### src/rtl/dsdmnist_seqctrl.sv
// dsdmnist_seqctrl: conditions the board start switch, steps the MNIST engine
// through a batch of IMG_CNT images and stores each class in the result buffer.
//
// state   | meaning
// --------+------------------------------------------------------------
// S_IDLE  | waiting for the first start request after reset
// S_START | one-cycle start pulse to the engine for image idx
// S_WAIT  | engine busy; class is captured on its done pulse
// S_WRITE | one-cycle result buffer write for image idx
// S_DONE  | batch complete; done LED on, interrupt pulse, restartable
module dsdmnist_seqctrl #(
  parameter int IMG_CNT       = 10,
  parameter int ADDR_W        = 8,
  parameter int DATA_W        = 8,
  parameter int CLASS_W       = 4,
  parameter int BASE_ADDR     = 0,
  parameter int DEBOUNCE_CYC  = 16,
  parameter int INT_PULSE_CYC = 4,
  localparam int IDX_W        = (IMG_CNT > 1) ? $clog2(IMG_CNT) : 1
) (
  input  logic               i_CLK,
  input  logic               i_RST_n,
  input  logic               i_STARTSW,
  output logic               o_INFER_START,
  output logic [IDX_W-1:0]   o_INFER_IDX,
  input  logic               i_INFER_DONE,
  input  logic [CLASS_W-1:0] i_INFER_CLASS,
  output logic               o_ARMINT,
  output logic               o_DONELED,
  output logic               o_RESULTBUF_EN,
  output logic               o_RESULTBUF_WE,
  output logic [DATA_W-1:0]  o_RESULTBUF_DATA,
  output logic [ADDR_W-1:0]  o_RESULTBUF_ADDR
);

  localparam int DEB_W = (DEBOUNCE_CYC > 1) ? $clog2(DEBOUNCE_CYC) : 1;
  localparam int INT_W = $clog2(INT_PULSE_CYC + 1);

  typedef enum logic [2:0] {
    S_IDLE,
    S_START,
    S_WAIT,
    S_WRITE,
    S_DONE
  } state_t;

  state_t             state;
  state_t             state_nxt;
  logic               sw_meta;
  logic               sw_sync;
  logic               deb_level;
  logic               deb_prev;
  logic [DEB_W-1:0]   deb_cnt;
  logic               start_req;
  logic [IDX_W-1:0]   idx;
  logic [INT_W-1:0]   int_cnt;
  logic               last_img;
  logic [ADDR_W-1:0]  base_addr;

  assign start_req   = deb_level & ~deb_prev;
  assign last_img    = (idx == IDX_W'(IMG_CNT - 1));
  assign base_addr   = ADDR_W'(BASE_ADDR);
  assign o_INFER_IDX = idx;

  // Two-flop synchroniser, then a level that only follows the synchronised
  // switch after DEBOUNCE_CYC consecutive differing cycles.
  always_ff @(posedge i_CLK) begin
    if (!i_RST_n) begin
      sw_meta   <= 1'b0;
      sw_sync   <= 1'b0;
      deb_level <= 1'b0;
      deb_prev  <= 1'b0;
      deb_cnt   <= '0;
    end else begin
      sw_meta  <= i_STARTSW;
      sw_sync  <= sw_meta;
      deb_prev <= deb_level;
      if (sw_sync != deb_level) begin
        if (deb_cnt == DEB_W'(DEBOUNCE_CYC - 1)) begin
          deb_level <= sw_sync;
          deb_cnt   <= '0;
        end else begin
          deb_cnt <= deb_cnt + DEB_W'(1);
        end
      end else begin
        deb_cnt <= '0;
      end
    end
  end

  // Sequencer state register.
  always_ff @(posedge i_CLK) begin
    if (!i_RST_n) state <= S_IDLE;
    else          state <= state_nxt;
  end

  // Next-state decode and state-derived outputs.
  always_comb begin
    state_nxt      = state;
    o_INFER_START  = 1'b0;
    o_RESULTBUF_EN = 1'b0;
    o_RESULTBUF_WE = 1'b0;
    o_DONELED      = 1'b0;
    o_ARMINT       = 1'b0;
    case (state)
      S_IDLE: begin
        if (start_req) state_nxt = S_START;
      end
      S_START: begin
        o_INFER_START = 1'b1;
        state_nxt     = S_WAIT;
      end
      S_WAIT: begin
        if (i_INFER_DONE) state_nxt = S_WRITE;
      end
      S_WRITE: begin
        o_RESULTBUF_EN = 1'b1;
        o_RESULTBUF_WE = 1'b1;
        state_nxt      = last_img ? S_DONE : S_START;
      end
      S_DONE: begin
        o_DONELED = 1'b1;
        o_ARMINT  = (int_cnt != '0);
        if (start_req) state_nxt = S_START;
      end
      default: state_nxt = S_IDLE;
    endcase
  end

  // Image index, captured result word/address and interrupt pulse timer.
  // Address and data are loaded on the done pulse so they are stable for the
  // whole WRITE cycle and simply hold afterwards.
  always_ff @(posedge i_CLK) begin
    if (!i_RST_n) begin
      idx              <= '0;
      int_cnt          <= '0;
      o_RESULTBUF_ADDR <= '0;
      o_RESULTBUF_DATA <= '0;
    end else begin
      if ((state == S_IDLE || state == S_DONE) && start_req) begin
        idx <= '0;
      end else if (state == S_WRITE && !last_img) begin
        idx <= idx + IDX_W'(1);
      end
      if (state == S_WAIT && i_INFER_DONE) begin
        o_RESULTBUF_ADDR <= base_addr + ADDR_W'(idx);
        o_RESULTBUF_DATA <= DATA_W'(i_INFER_CLASS);
      end
      if (state == S_WRITE) begin
        int_cnt <= INT_W'(INT_PULSE_CYC);
      end else if (state == S_DONE && int_cnt != '0) begin
        int_cnt <= int_cnt - INT_W'(1);
      end
    end
  end

endmodule

### config.mk
export PLATFORM = asap7
export DESIGN_NAME = dsdmnist_seqctrl
export DESIGN_NICKNAME = d
export VERILOG_FILES = /design/src/rtl/dsdmnist_seqctrl.sv
export SDC_FILE = /design/constraint.sdc
export NUM_CORES = 1
export LEC_CHECK = 0
export BUFFER_PORTS_ARGS = -buffer_cell BUFx2_ASAP7_75t_R
export CAP_MARGIN = 10
export CORE_ASPECT_RATIO = 0.75
export CORE_MARGIN = 1.5
export CORE_UTILIZATION = 30
export CORNER = TC
export CTS_CLUSTER_DIAMETER = 5
export CTS_CLUSTER_SIZE = 24
export DETAILED_ROUTE_END_ITERATION = 12
export PLACE_DENSITY = 0.57
export SLEW_MARGIN = 0
export SYNTH_ARGS = -nofsm -noshare
export SYNTH_HDL_FRONTEND = slang
export SYNTH_SLANG_ARGS = --single-unit
### constraint.sdc
# times in ps, capacitances in fF
create_clock -name i_CLK -period 210 [get_ports i_CLK]
set_input_delay 10.5 -clock i_CLK [delete_from_list [all_inputs] [get_ports i_CLK]]
set_output_delay 10.5 -clock i_CLK [all_outputs]
set_load 5 [all_outputs]
==> results.toml, run 1 <==
[status]
status = "finished, violations left"
violations = "negative setup slack"

[placement]
numPortBuffers = 24
routabilityCongestion = 0.483
dp_hpwl_um = 271
dp_cells = 212

[cells_and_area]
drive_gt1_share_pct = 51.7
antennaDiodeCount = 0
layout.nets = 187
final_util_pct = 39.4
stdcell_count = 226
area_delta_synth_final_pct = 27.4

[route]
wl_per_cell_um = 1.57
drc = 0
route.layer.m2.wl_um = 148
first_iter_violations = 38
viasPerCell = 5.42
antenna_left = 0
num_vias = 1226
route.m3.wl_um = 159
drt-total-wl_um = 354
drtPass1Iterations = 2
dr_wl_m4_um = 34

[setup_path]
cp_slowest_cell = "DFFHQNx1"
critPathCaptureType = "output port"
crit_chain = "BUFx6f -> OR3x1 -> INVx2 -> BUFx6f"
crit_path_start_kind = "flip-flop"
critical_path_class = "reg -> out"
slowest_delay_ps = 65
cp.required_ps = 200
crit_buf_inv = 3
cp_max_fo = 6
arrival_ps = 224
cpLargestDelayFamily = "buffers and inverters"
crit_path_frequent_cell = "BUFx6f"

[logic_synthesis]
synthSimpleGateAreaFrac_pct = 24.9
synth-seq-area-share_pct = 43.0
synth.top_cell.area_share_pct = 43.0
synthTopCellsByArea = "DFFHQNx1, OA211x2, BUFx2"
synthCells = 139
ys_types = 27
synthesis.area_um2 = 17.6
synth_fa_ha_area_share_pct = 0
ys_warn_count = 1
synth_compound_area_share_pct = 15.0
syn_avg_cell_area_um2 = 0.127
ys_ff_latch = 26
synth_xor_area_share_pct = 3.64
yosys.area.top_type = "DFFHQNx1"
synth_comb_area_leader = "simple AND/OR/NAND/NOR gates"

[power_and_ir_drop]
powerDensity_nw_per_um2 = 9870
power_uw = 222
ir_drop_uv = 2420
p_leak_uw = 0.0254

[global_route]
grt_pass1_vias = 1211
grt_util_all_layers_pct = 3.88
grtUsagem4_pct = 2.48
grt_max_degree = 23
grt_pass1_wl_um = 566
grtUsagem2_pct = 8.79
top_usage_layer = "M2"
grt.overflow.total = 0
m3_usage_pct = 7.07

[floorplanning]
rows = 24
ios = 33
die_area_um2 = 114
start_util_pct = 30.9
die_w_um = 11.9
die_h_um = 9.64
coreArea_um2 = 57.0

[clocking]
clk_latency_ps = 52
clkSinkCount = 26
cts.clk_slew.worst_paths_ps = 46
cts_buffer_depth = 2
cts_tree = "done"
cts_root_buffer = "BUFx2"
h-tree-depth = 1
cts-buffers-inserted = 3

[sta]
fmax_mhz = 4270
period_minus_slack_ps = 234
worstMarginPinSlew_ps = 70.7
fin_ws_ps = -24.3
fin_crit_sh_pct = 112
drv_slew = 0
setup_viol = 19
max_slew_margin_pct = 77.9
rsz0062_at_grt = "yes"
hold_viol = 0
finClkSkew_ps = 5.03

[job]
cap_viol_max_count = 0

[min_path]
hold_path.class = "in -> reg"
[cell families (layout without fill, tap and decap cells)]
family / count (synthesis) / in the layout
AND/OR/NAND/NOR: 47 / 47
other: 1 / 8
AO/OA/AOI/OAI: 24 / 24
flip-flops: 26 / 26
XOR/XNOR: 4 / 4
buffers and inverters: 37 / 69
[registers in the layout, indices dropped and copies added, names as in the netlist]
name and count:
deb_prev 1, deb_level 1, sw_sync 1, int_cnt 3
state 3, o_RESULTBUF_DATA 4, o_RESULTBUF_ADDR 4, deb_cnt 4
sw_meta 1, o_INFER_IDX 4
[routing by layer]
| layer | part of all wire, % | vias to the layer above |
|---|---|---|
| M2 | 42 | 640 |
| M6 | 0 | 0 |
| M7 | 0 | - |
| M3 | 45 | 53 |
| M5 | 3.4 | 0 |
| M1 | - | 516 |
| M4 | 9.6 | 17 |
[layout by cell type, fill, tap and decap left out, types with 6 or more instances in the layout]
master    synthesis  routed
NAND2x1           9       9
INVx1            20      18
OA211x2          14      14
DFFHQNx1         26      25
AND2x2            7       7
AND3x1            9       9
BUFx6f            3      10
TIELOx1           1       8
BUFx3             0      10
OR2x2             6       6
BUFx2            12      25
[cell usage after synthesis]
| library cell | number |
|---|---|
| XNOR2x2 | 1 |
| INVx1 | 20 |
| AND3x1 | 9 |
| NAND2x2 | 1 |
| INVx4 | 1 |
| BUFx2 | 12 |
| INVx2 | 1 |
| NOR2x2 | 1 |
| NOR2x1 | 2 |
| OR5x1 | 1 |
| OR3x1 | 4 |
| AOI21x1 | 1 |
| BUFx6f | 3 |
| OA211x2 | 14 |
| OA21x2 | 4 |
| OAI21x1 | 2 |
| AND2x2 | 7 |
| NAND2x1 | 9 |
| DFFHQNx1 | 26 |
| XOR2x2 | 3 |
| OR2x2 | 6 |
| AO21x1 | 3 |
| OR4x2 | 1 |
| TIELOx1 | 1 |
| OR4x1 | 3 |
| AND4x1 | 2 |
| AND4x2 | 1 |
[metrics by stage]
step / hold slack (ps) / setup TNS (ps) / instance area (um2) / setup WS (ps)
5_1_grt: 2.73 / -319 / 22.5 / -32.1
2_1_floorplan: 16.5 / 0 / 18.0 / 0.586
3_5_place_dp: 33.4 / -1.25 / 20.7 / -0.632
3_3_place_gp: 33.7 / 0 / 20.7 / 1.98
4_1_cts: 3.35 / -216 / 21.8 / -31.8
6_report: 3.50 / -227 / 22.5 / -24.3
[power breakdown]
part	internal, uW	switching (uW)	total [uW]
Clock	17.0	46.0	63.0
Combinational	4.40	8.62	13.0
Sequential	146	0.337	146
[worst register-to-register path, delay by kind of cell (launching register included)]
kind	cells	stage delay, ps
buffers and inverters	3	62
DFF	1	65
and+or+nand+nor	3	93
[path summary, 6_finish.rpt]
check | startpoint | endpoint | slack [ps] | cells past startpoint
setup / recovery | state[1] | o_RESULTBUF_WE | -24 | 4
hold / removal | i_STARTSW | sw_meta | 3 | 4
setup reg to reg | state[1] | o_INFER_IDX[1] | -21 | 6
hold reg to reg | sw_meta | sw_sync | 59 | 2
[layout make-up]
type                    instances  area (um2)
clock buffers                   3       0.219
clock inverters                 1      0.0729
fillers                       294        34.6
inverters                      22        1.05
multi-input cells              75        7.74
flip-flops and latches         26        7.60
well taps                      48        1.40
tie cells                       8       0.350
repair buffers                 43        4.05
[repair_timing]
action | CTS | global route
hold buffers | 3 | 0
hold endpoints to repair | 5 | 0
endpoints found under the setup margin | 9 | 18
setup buffers | 3 | 4
resized for setup | 12 | 9
pin swaps | 7 | 9
Power figures use the tool's default switching activity.
==> run 2: changes to the inputs <==
--- a/config.mk
+++ b/config.mk
@@ -7,14 +7,16 @@
 export LEC_CHECK = 0
 export BUFFER_PORTS_ARGS = -buffer_cell BUFx2_ASAP7_75t_R
 export CAP_MARGIN = 10
+export CELL_PAD_IN_SITES_DETAIL_PLACEMENT = 0
+export CELL_PAD_IN_SITES_GLOBAL_PLACEMENT = 1
 export CORE_ASPECT_RATIO = 0.75
 export CORE_MARGIN = 1.5
-export CORE_UTILIZATION = 30
+export CORE_UTILIZATION = 37
 export CORNER = TC
 export CTS_CLUSTER_DIAMETER = 5
 export CTS_CLUSTER_SIZE = 24
 export DETAILED_ROUTE_END_ITERATION = 12
-export PLACE_DENSITY = 0.57
+export PLACE_DENSITY = 0.8
 export SLEW_MARGIN = 0
 export SYNTH_ARGS = -nofsm -noshare
 export SYNTH_HDL_FRONTEND = slang
==> run 2 against run 1 <==
Effect of this change: the run still ends with negative setup slack unresolved; sequential share of layout area down 0.75 points; sequential power barely moved; clock-buffer cell count did not move; fmax is 5.2% lower; clock skew fell by 0.13 ps; flip-flop and latch count unchanged; cell count grew 0.88%; critical path type unchanged; largest power group unchanged.
==> results.toml, run 2 (synthesis results as in run 1) <==
[status]
status = "finished, violations left"
violations = "negative setup slack"

[setup_path]
timing.rr.start = "state[1]"
slowest_delay_ps = 66
cp.required_ps = 200
cp-endpoint = "o_RESULTBUF_WE"
worstSetupPathDepth = 5
critPathCaptureType = "output port"
crit_path_frequent_cell = "BUFx6f"
crit_chain = "BUFx6f -> BUFx6f -> OR3x1 -> INVx2 -> BUFx6f"
arrival_ps = 237
reg2reg_slack_ps = -25
critical_path_class = "reg -> out"
crit_path_start_kind = "flip-flop"
cpLargestDelayFamily = "buffers and inverters"
crit_buf_inv = 4
cp_slowest_cell = "DFFHQNx1"
r2r-end = "o_INFER_IDX[3]"
cp_max_fo = 5
ff2ff_path_depth = 6
worstSetupStartpoint = "state[1]"

[clocking]
cts_root_buffer = "BUFx2"
h-tree-depth = 1
clk_latency_ps = 53
cts_tree = "done"
cts.clk_slew.worst_paths_ps = 47
cts_buffer_depth = 2
cts-buffers-inserted = 3
clkSinkCount = 26

[global_route]
grt_pass1_vias = 1231
grt_max_degree = 23
grt.overflow.total = 0
grt_util_all_layers_pct = 4.18
grt_pass1_wl_um = 538

[sta]
fin_crit_sh_pct = 118
fin_ws_ps = -37.2
hold_viol = 0
drv_slew = 0
period_minus_slack_ps = 247
setup_viol = 17
rsz0062_at_grt = "yes"
finClkSkew_ps = 4.90
max_slew_margin_pct = 78.9
worstMarginPinSlew_ps = 67.6
fmax_mhz = 4050
setup-tns-final_ps = -289

[route]
first_iter_violations = 32
drt-total-wl_um = 342
drtPass1Iterations = 3
wl_per_cell_um = 1.50
drc = 0
viasPerCell = 5.65
antenna_left = 0
num_vias = 1288

[floorplanning]
die_h_um = 8.98
rows = 21
start_util_pct = 39.2
die_w_um = 11.0
die_area_um2 = 98.5
ios = 33
coreArea_um2 = 45.0

[placement]
dp_hpwl_um = 246
numPortBuffers = 24
routabilityCongestion = 0.479

[cells_and_area]
area_delta_synth_final_pct = 30.3
nFillCells = 239
antennaDiodeCount = 0
final_util_pct = 51.1
drive_gt1_share_pct = 53.8
final_common_cell = "BUFx2"
layout.nets = 195
layout_common_cells = "BUFx2, DFFHQNx1, INVx1"

[power_and_ir_drop]
p_leak_uw = 0.0269
ir_drop_uv = 3500
p_sw_uw = 56.5
p_int_uw = 167
power_frac_comb_pct = 5.9
power_switching_share_pct = 25.3
powerDensity_nw_per_um2 = 9730
clkPwrFrac_pct = 28.9
p_seq_share_pct = 65.2

[min_path]
hold_path.class = "in -> reg"

[job]
cap_viol_max_count = 0
==> run 2: cell count changes in the layout (fill, tap and decap cells not counted), sizes merged <==
cell and delta:
BUF +8
==> run 2: how the worst min path moves through the flow <==
stage                                start             endpoint  slack [ps]  depth (start not counted)
after CTS                        i_STARTSW              sw_meta         0.6                          4
final                     i_INFER_CLASS[1]  o_RESULTBUF_DATA[1]           5                          3
after detailed placement         i_STARTSW              sw_meta          34                          2
after global routing      i_INFER_CLASS[1]  o_RESULTBUF_DATA[1]           2                          3
after floorplan                  i_STARTSW              sw_meta          17                          1
after global placement           i_STARTSW              sw_meta          34                          2
==> run 2: layout make-up <==
cell class              count  area [um2]  share of cell area [%]
clock buffers               3       0.219                   0.951
tie cells                   8       0.350                    1.52
well taps                  42        1.22                    5.33
inverters                  22        1.04                    4.50
repair buffers             51        4.74                    20.6
flip-flops and latches     26        7.60                    33.0
multi-input cells          75        7.76                    33.7
clock inverters             1      0.0729                   0.317
==> run 2: power groups by stage <==
stage | combinational (uW) | sequential, uW | clock (uW)
final | 13.2 | 146 | 64.6
after global placement | 11.8 | 153 | 0
after detailed placement | 11.8 | 153 | 0
after global routing | 13.9 | 146 | 68.9
after CTS | 12.8 | 146 | 65.4
after floorplan | 11.5 | 153 | 0
==> run 2: tightest hold or removal path, delay by kind of cell <==
family                 cells  cell delay, ps
and+or+nand+nor            1              21
AOI/OAI and AO/OA          1              32
buffers and inverters      1              15
==> run 2: metal layers <==
metal	GRT usage (%)	up-vias	wire length (um)	part of all wire, %
M1	-	532	-	-
M7	0	-	0	0
M4	2.50	20	34	9.9
M5	0.957	0	9	2.6
M6	0	0	0	0
M2	9.14	665	139	41
M3	7.78	71	158	46
==> run 2: repair_timing <==
| action | CTS | global route |
|---|---|---|
| gates cloned | 0 | 0 |
| gates resized for setup | 16 | 4 |
| pin swaps | 9 | 10 |
| endpoints found under the hold margin | 7 | 1 |
| hold buffers | 3 | 1 |
| setup endpoints to repair | 6 | 19 |
| setup buffers | 8 | 8 |
==> run 2: per-stage QoR <==
step | cells | total power, uW | instance area (um2) | setup WS [ps] | hold slack [ps]
after floorplan | 146 | 164 | 18.0 | 0.586 | 16.5
after global placement | 206 | 164 | 20.5 | -0.601 | 33.6
after detailed placement | 206 | 165 | 20.5 | -2.98 | 33.6
after CTS | 221 | 224 | 22.2 | -39.9 | 0.615
after global routing | 228 | 229 | 23.0 | -46.1 | 2.40
final | 228 | 224 | 23.0 | -37.2 | 4.66
==> run 3: changes to the inputs <==
--- a/config.mk
+++ b/config.mk
@@ -10,7 +10,7 @@
 export CELL_PAD_IN_SITES_DETAIL_PLACEMENT = 0
 export CELL_PAD_IN_SITES_GLOBAL_PLACEMENT = 1
 export CORE_ASPECT_RATIO = 0.75
-export CORE_MARGIN = 1.5
+export CORE_MARGIN = 1
 export CORE_UTILIZATION = 37
 export CORNER = TC
 export CTS_CLUSTER_DIAMETER = 5
==> run 3 against run 2 <==
Effect of this change: the flow still finishes with violations (negative setup slack); die area is 19% lower; clock power is 1% lower; setup slack worse by 5.9 ps; design area is 1.8% lower; clock skew is 0.056 ps lower; sequential power hardly changed; register-to-register slack worse by 11 ps; global-route usage is 0.84 points higher; fmax is 2.3% lower; sequential share of layout area is 0.62 points higher; critical path type unchanged; largest cell class unchanged; largest power group unchanged.
==> results.toml, run 3 (synthesis results as in run 1) <==
[sta]
drv_slew = 0
hold_ws_ps = 6.45
hold_viol = 0
worstMarginPinSlew_ps = 64.8
fin_ws_ps = -43.1
max_slew_margin_pct = 79.8
fin_crit_sh_pct = 121
rsz0062_at_grt = "yes"
finClkSkew_ps = 4.85
period_minus_slack_ps = 253
setup_viol = 18
fmax_mhz = 3950

[route]
wl_per_cell_um = 1.40
drt-total-wl_um = 312
num_vias = 1247
viasPerCell = 5.59
drc = 0
first_iter_violations = 18
antenna_left = 0
drtPass1Iterations = 3

[power_and_ir_drop]
power_frac_comb_pct = 5.9
p_sw_uw = 55.7
p_seq_share_pct = 65.4
power_switching_share_pct = 25.0
powerDensity_nw_per_um2 = 9880
p_leak_uw = 0.0259
power_uw = 223
p_int_uw = 167
clkPwrFrac_pct = 28.7
ir_drop_uv = 3130

[cells_and_area]
final_util_pct = 50.1
layout_common_cells = "BUFx2, DFFHQNx1, INVx1"
drive_gt1_share_pct = 51.9
final_common_cell = "BUFx2"
antennaDiodeCount = 0
area_delta_synth_final_pct = 27.9
layout.nets = 190
stdcell_count = 223
nFillCells = 234

[clocking]
cts-buffers-inserted = 3
cts_buffer_depth = 2
h-tree-depth = 1
cts.clk_slew.worst_paths_ps = 47
cts_tree = "done"
cts_root_buffer = "BUFx2"
clkSinkCount = 26
clk_latency_ps = 53

[floorplanning]
die_w_um = 9.97
coreArea_um2 = 45.0
start_util_pct = 39.2
rows = 21
ios = 33
die_h_um = 7.98
die_area_um2 = 79.6

[setup_path]
reg2reg_slack_ps = -35
worstSetupStartpoint = "state[0]"
cp.required_ps = 200
critical_path_class = "reg -> out"
crit_path_start_kind = "flip-flop"
timing.rr.start = "state[0]"
ff2ff_path_depth = 6
r2r-end = "o_INFER_IDX[3]"
arrival_ps = 243
critPathCaptureType = "output port"
cp-endpoint = "o_ARMINT"
cp_max_fo = 4

[placement]
pre_cts_ws_ps = -2.05
routabilityCongestion = 0.485
dp_hpwl_um = 245
numPortBuffers = 24
dp_cells = 208

[status]
violations = "negative setup slack"
status = "finished, violations left"

[global_route]
grt_pass1_wl_um = 528
grt_pass1_vias = 1231
grt_util_all_layers_pct = 5.02
grt_max_degree = 23
grt.overflow.total = 0

[min_path]
hold_path.class = "in -> reg"

[job]
cap_viol_max_count = 0
[run 3: power groups by stage]
stage	registers, uW	logic [uW]	clock network [uW]
3_3_place_gp	153	11.8	0
2_1_floorplan	153	11.5	0
3_5_place_dp	153	11.8	0
5_1_grt	146	13.8	68.6
4_1_cts	146	12.8	65.2
6_report	146	13.1	63.9
[run 3: area by class of cell]
cell class / instances / area (um2) / area share, %
clock buffers: 3 / 0.219 / 0.969
clock inverters: 1 / 0.0729 / 0.323
inverters: 22 / 1.04 / 4.59
multi-input cells: 75 / 7.74 / 34.3
flip-flops and latches: 26 / 7.60 / 33.7
well taps: 42 / 1.22 / 5.43
tie cells: 8 / 0.350 / 1.55
repair buffers: 46 / 4.33 / 19.2
[run 3: metrics by stage]
stage / instance area [um2] / setup TNS, ps
floorplan: 18.0 / 0
global placement: 20.8 / -0.601
detailed placement: 20.8 / -2.05
CTS: 22.4 / -389
global route: 22.6 / -488
finish: 22.6 / -388
[run 3: worst min-delay path by stage]
stage	start	endpoint	slack, ps	depth (start not counted)
3_5_place_dp	i_STARTSW	sw_meta	33	2
5_1_grt	i_INFER_CLASS[1]	o_RESULTBUF_DATA[1]	3	3
6_report	i_INFER_CLASS[0]	o_RESULTBUF_DATA[0]	6	3
4_1_cts	i_STARTSW	sw_meta	2	4
3_3_place_gp	i_STARTSW	sw_meta	34	2
2_1_floorplan	i_STARTSW	sw_meta	17	1
[run 3: metal layers]
metal  vias to the layer above  wire, um  part of all wire, %  global-route usage [%]
M7                           -         0                    0                       0
M6                           0         0                    0                       0
M5                           0         9                  2.9                    1.26
M4                          20        26                  8.3                    2.62
M3                          67       140                   45                    9.44
M2                         638       135                   43                    11.3
M1                         522         -                    -                       -
[run 3: what timing repair did]
action	4_1_cts	5_1_grt
resized for setup	17	0
setup buffers	6	2
hold buffers	3	1
endpoints found under the setup margin	11	20
pin swaps	7	4
hold endpoints to repair	7	1
gates cloned	0	0
[run 3: worst max-delay path, cell delays in order, from the launching register on]
cell and delay [ps]:
DFFHQNx1 72, BUFx3 31, NAND2x2 16, NOR2x2 13
BUFx6f 19, OA21x2 18, BUFx6f 20
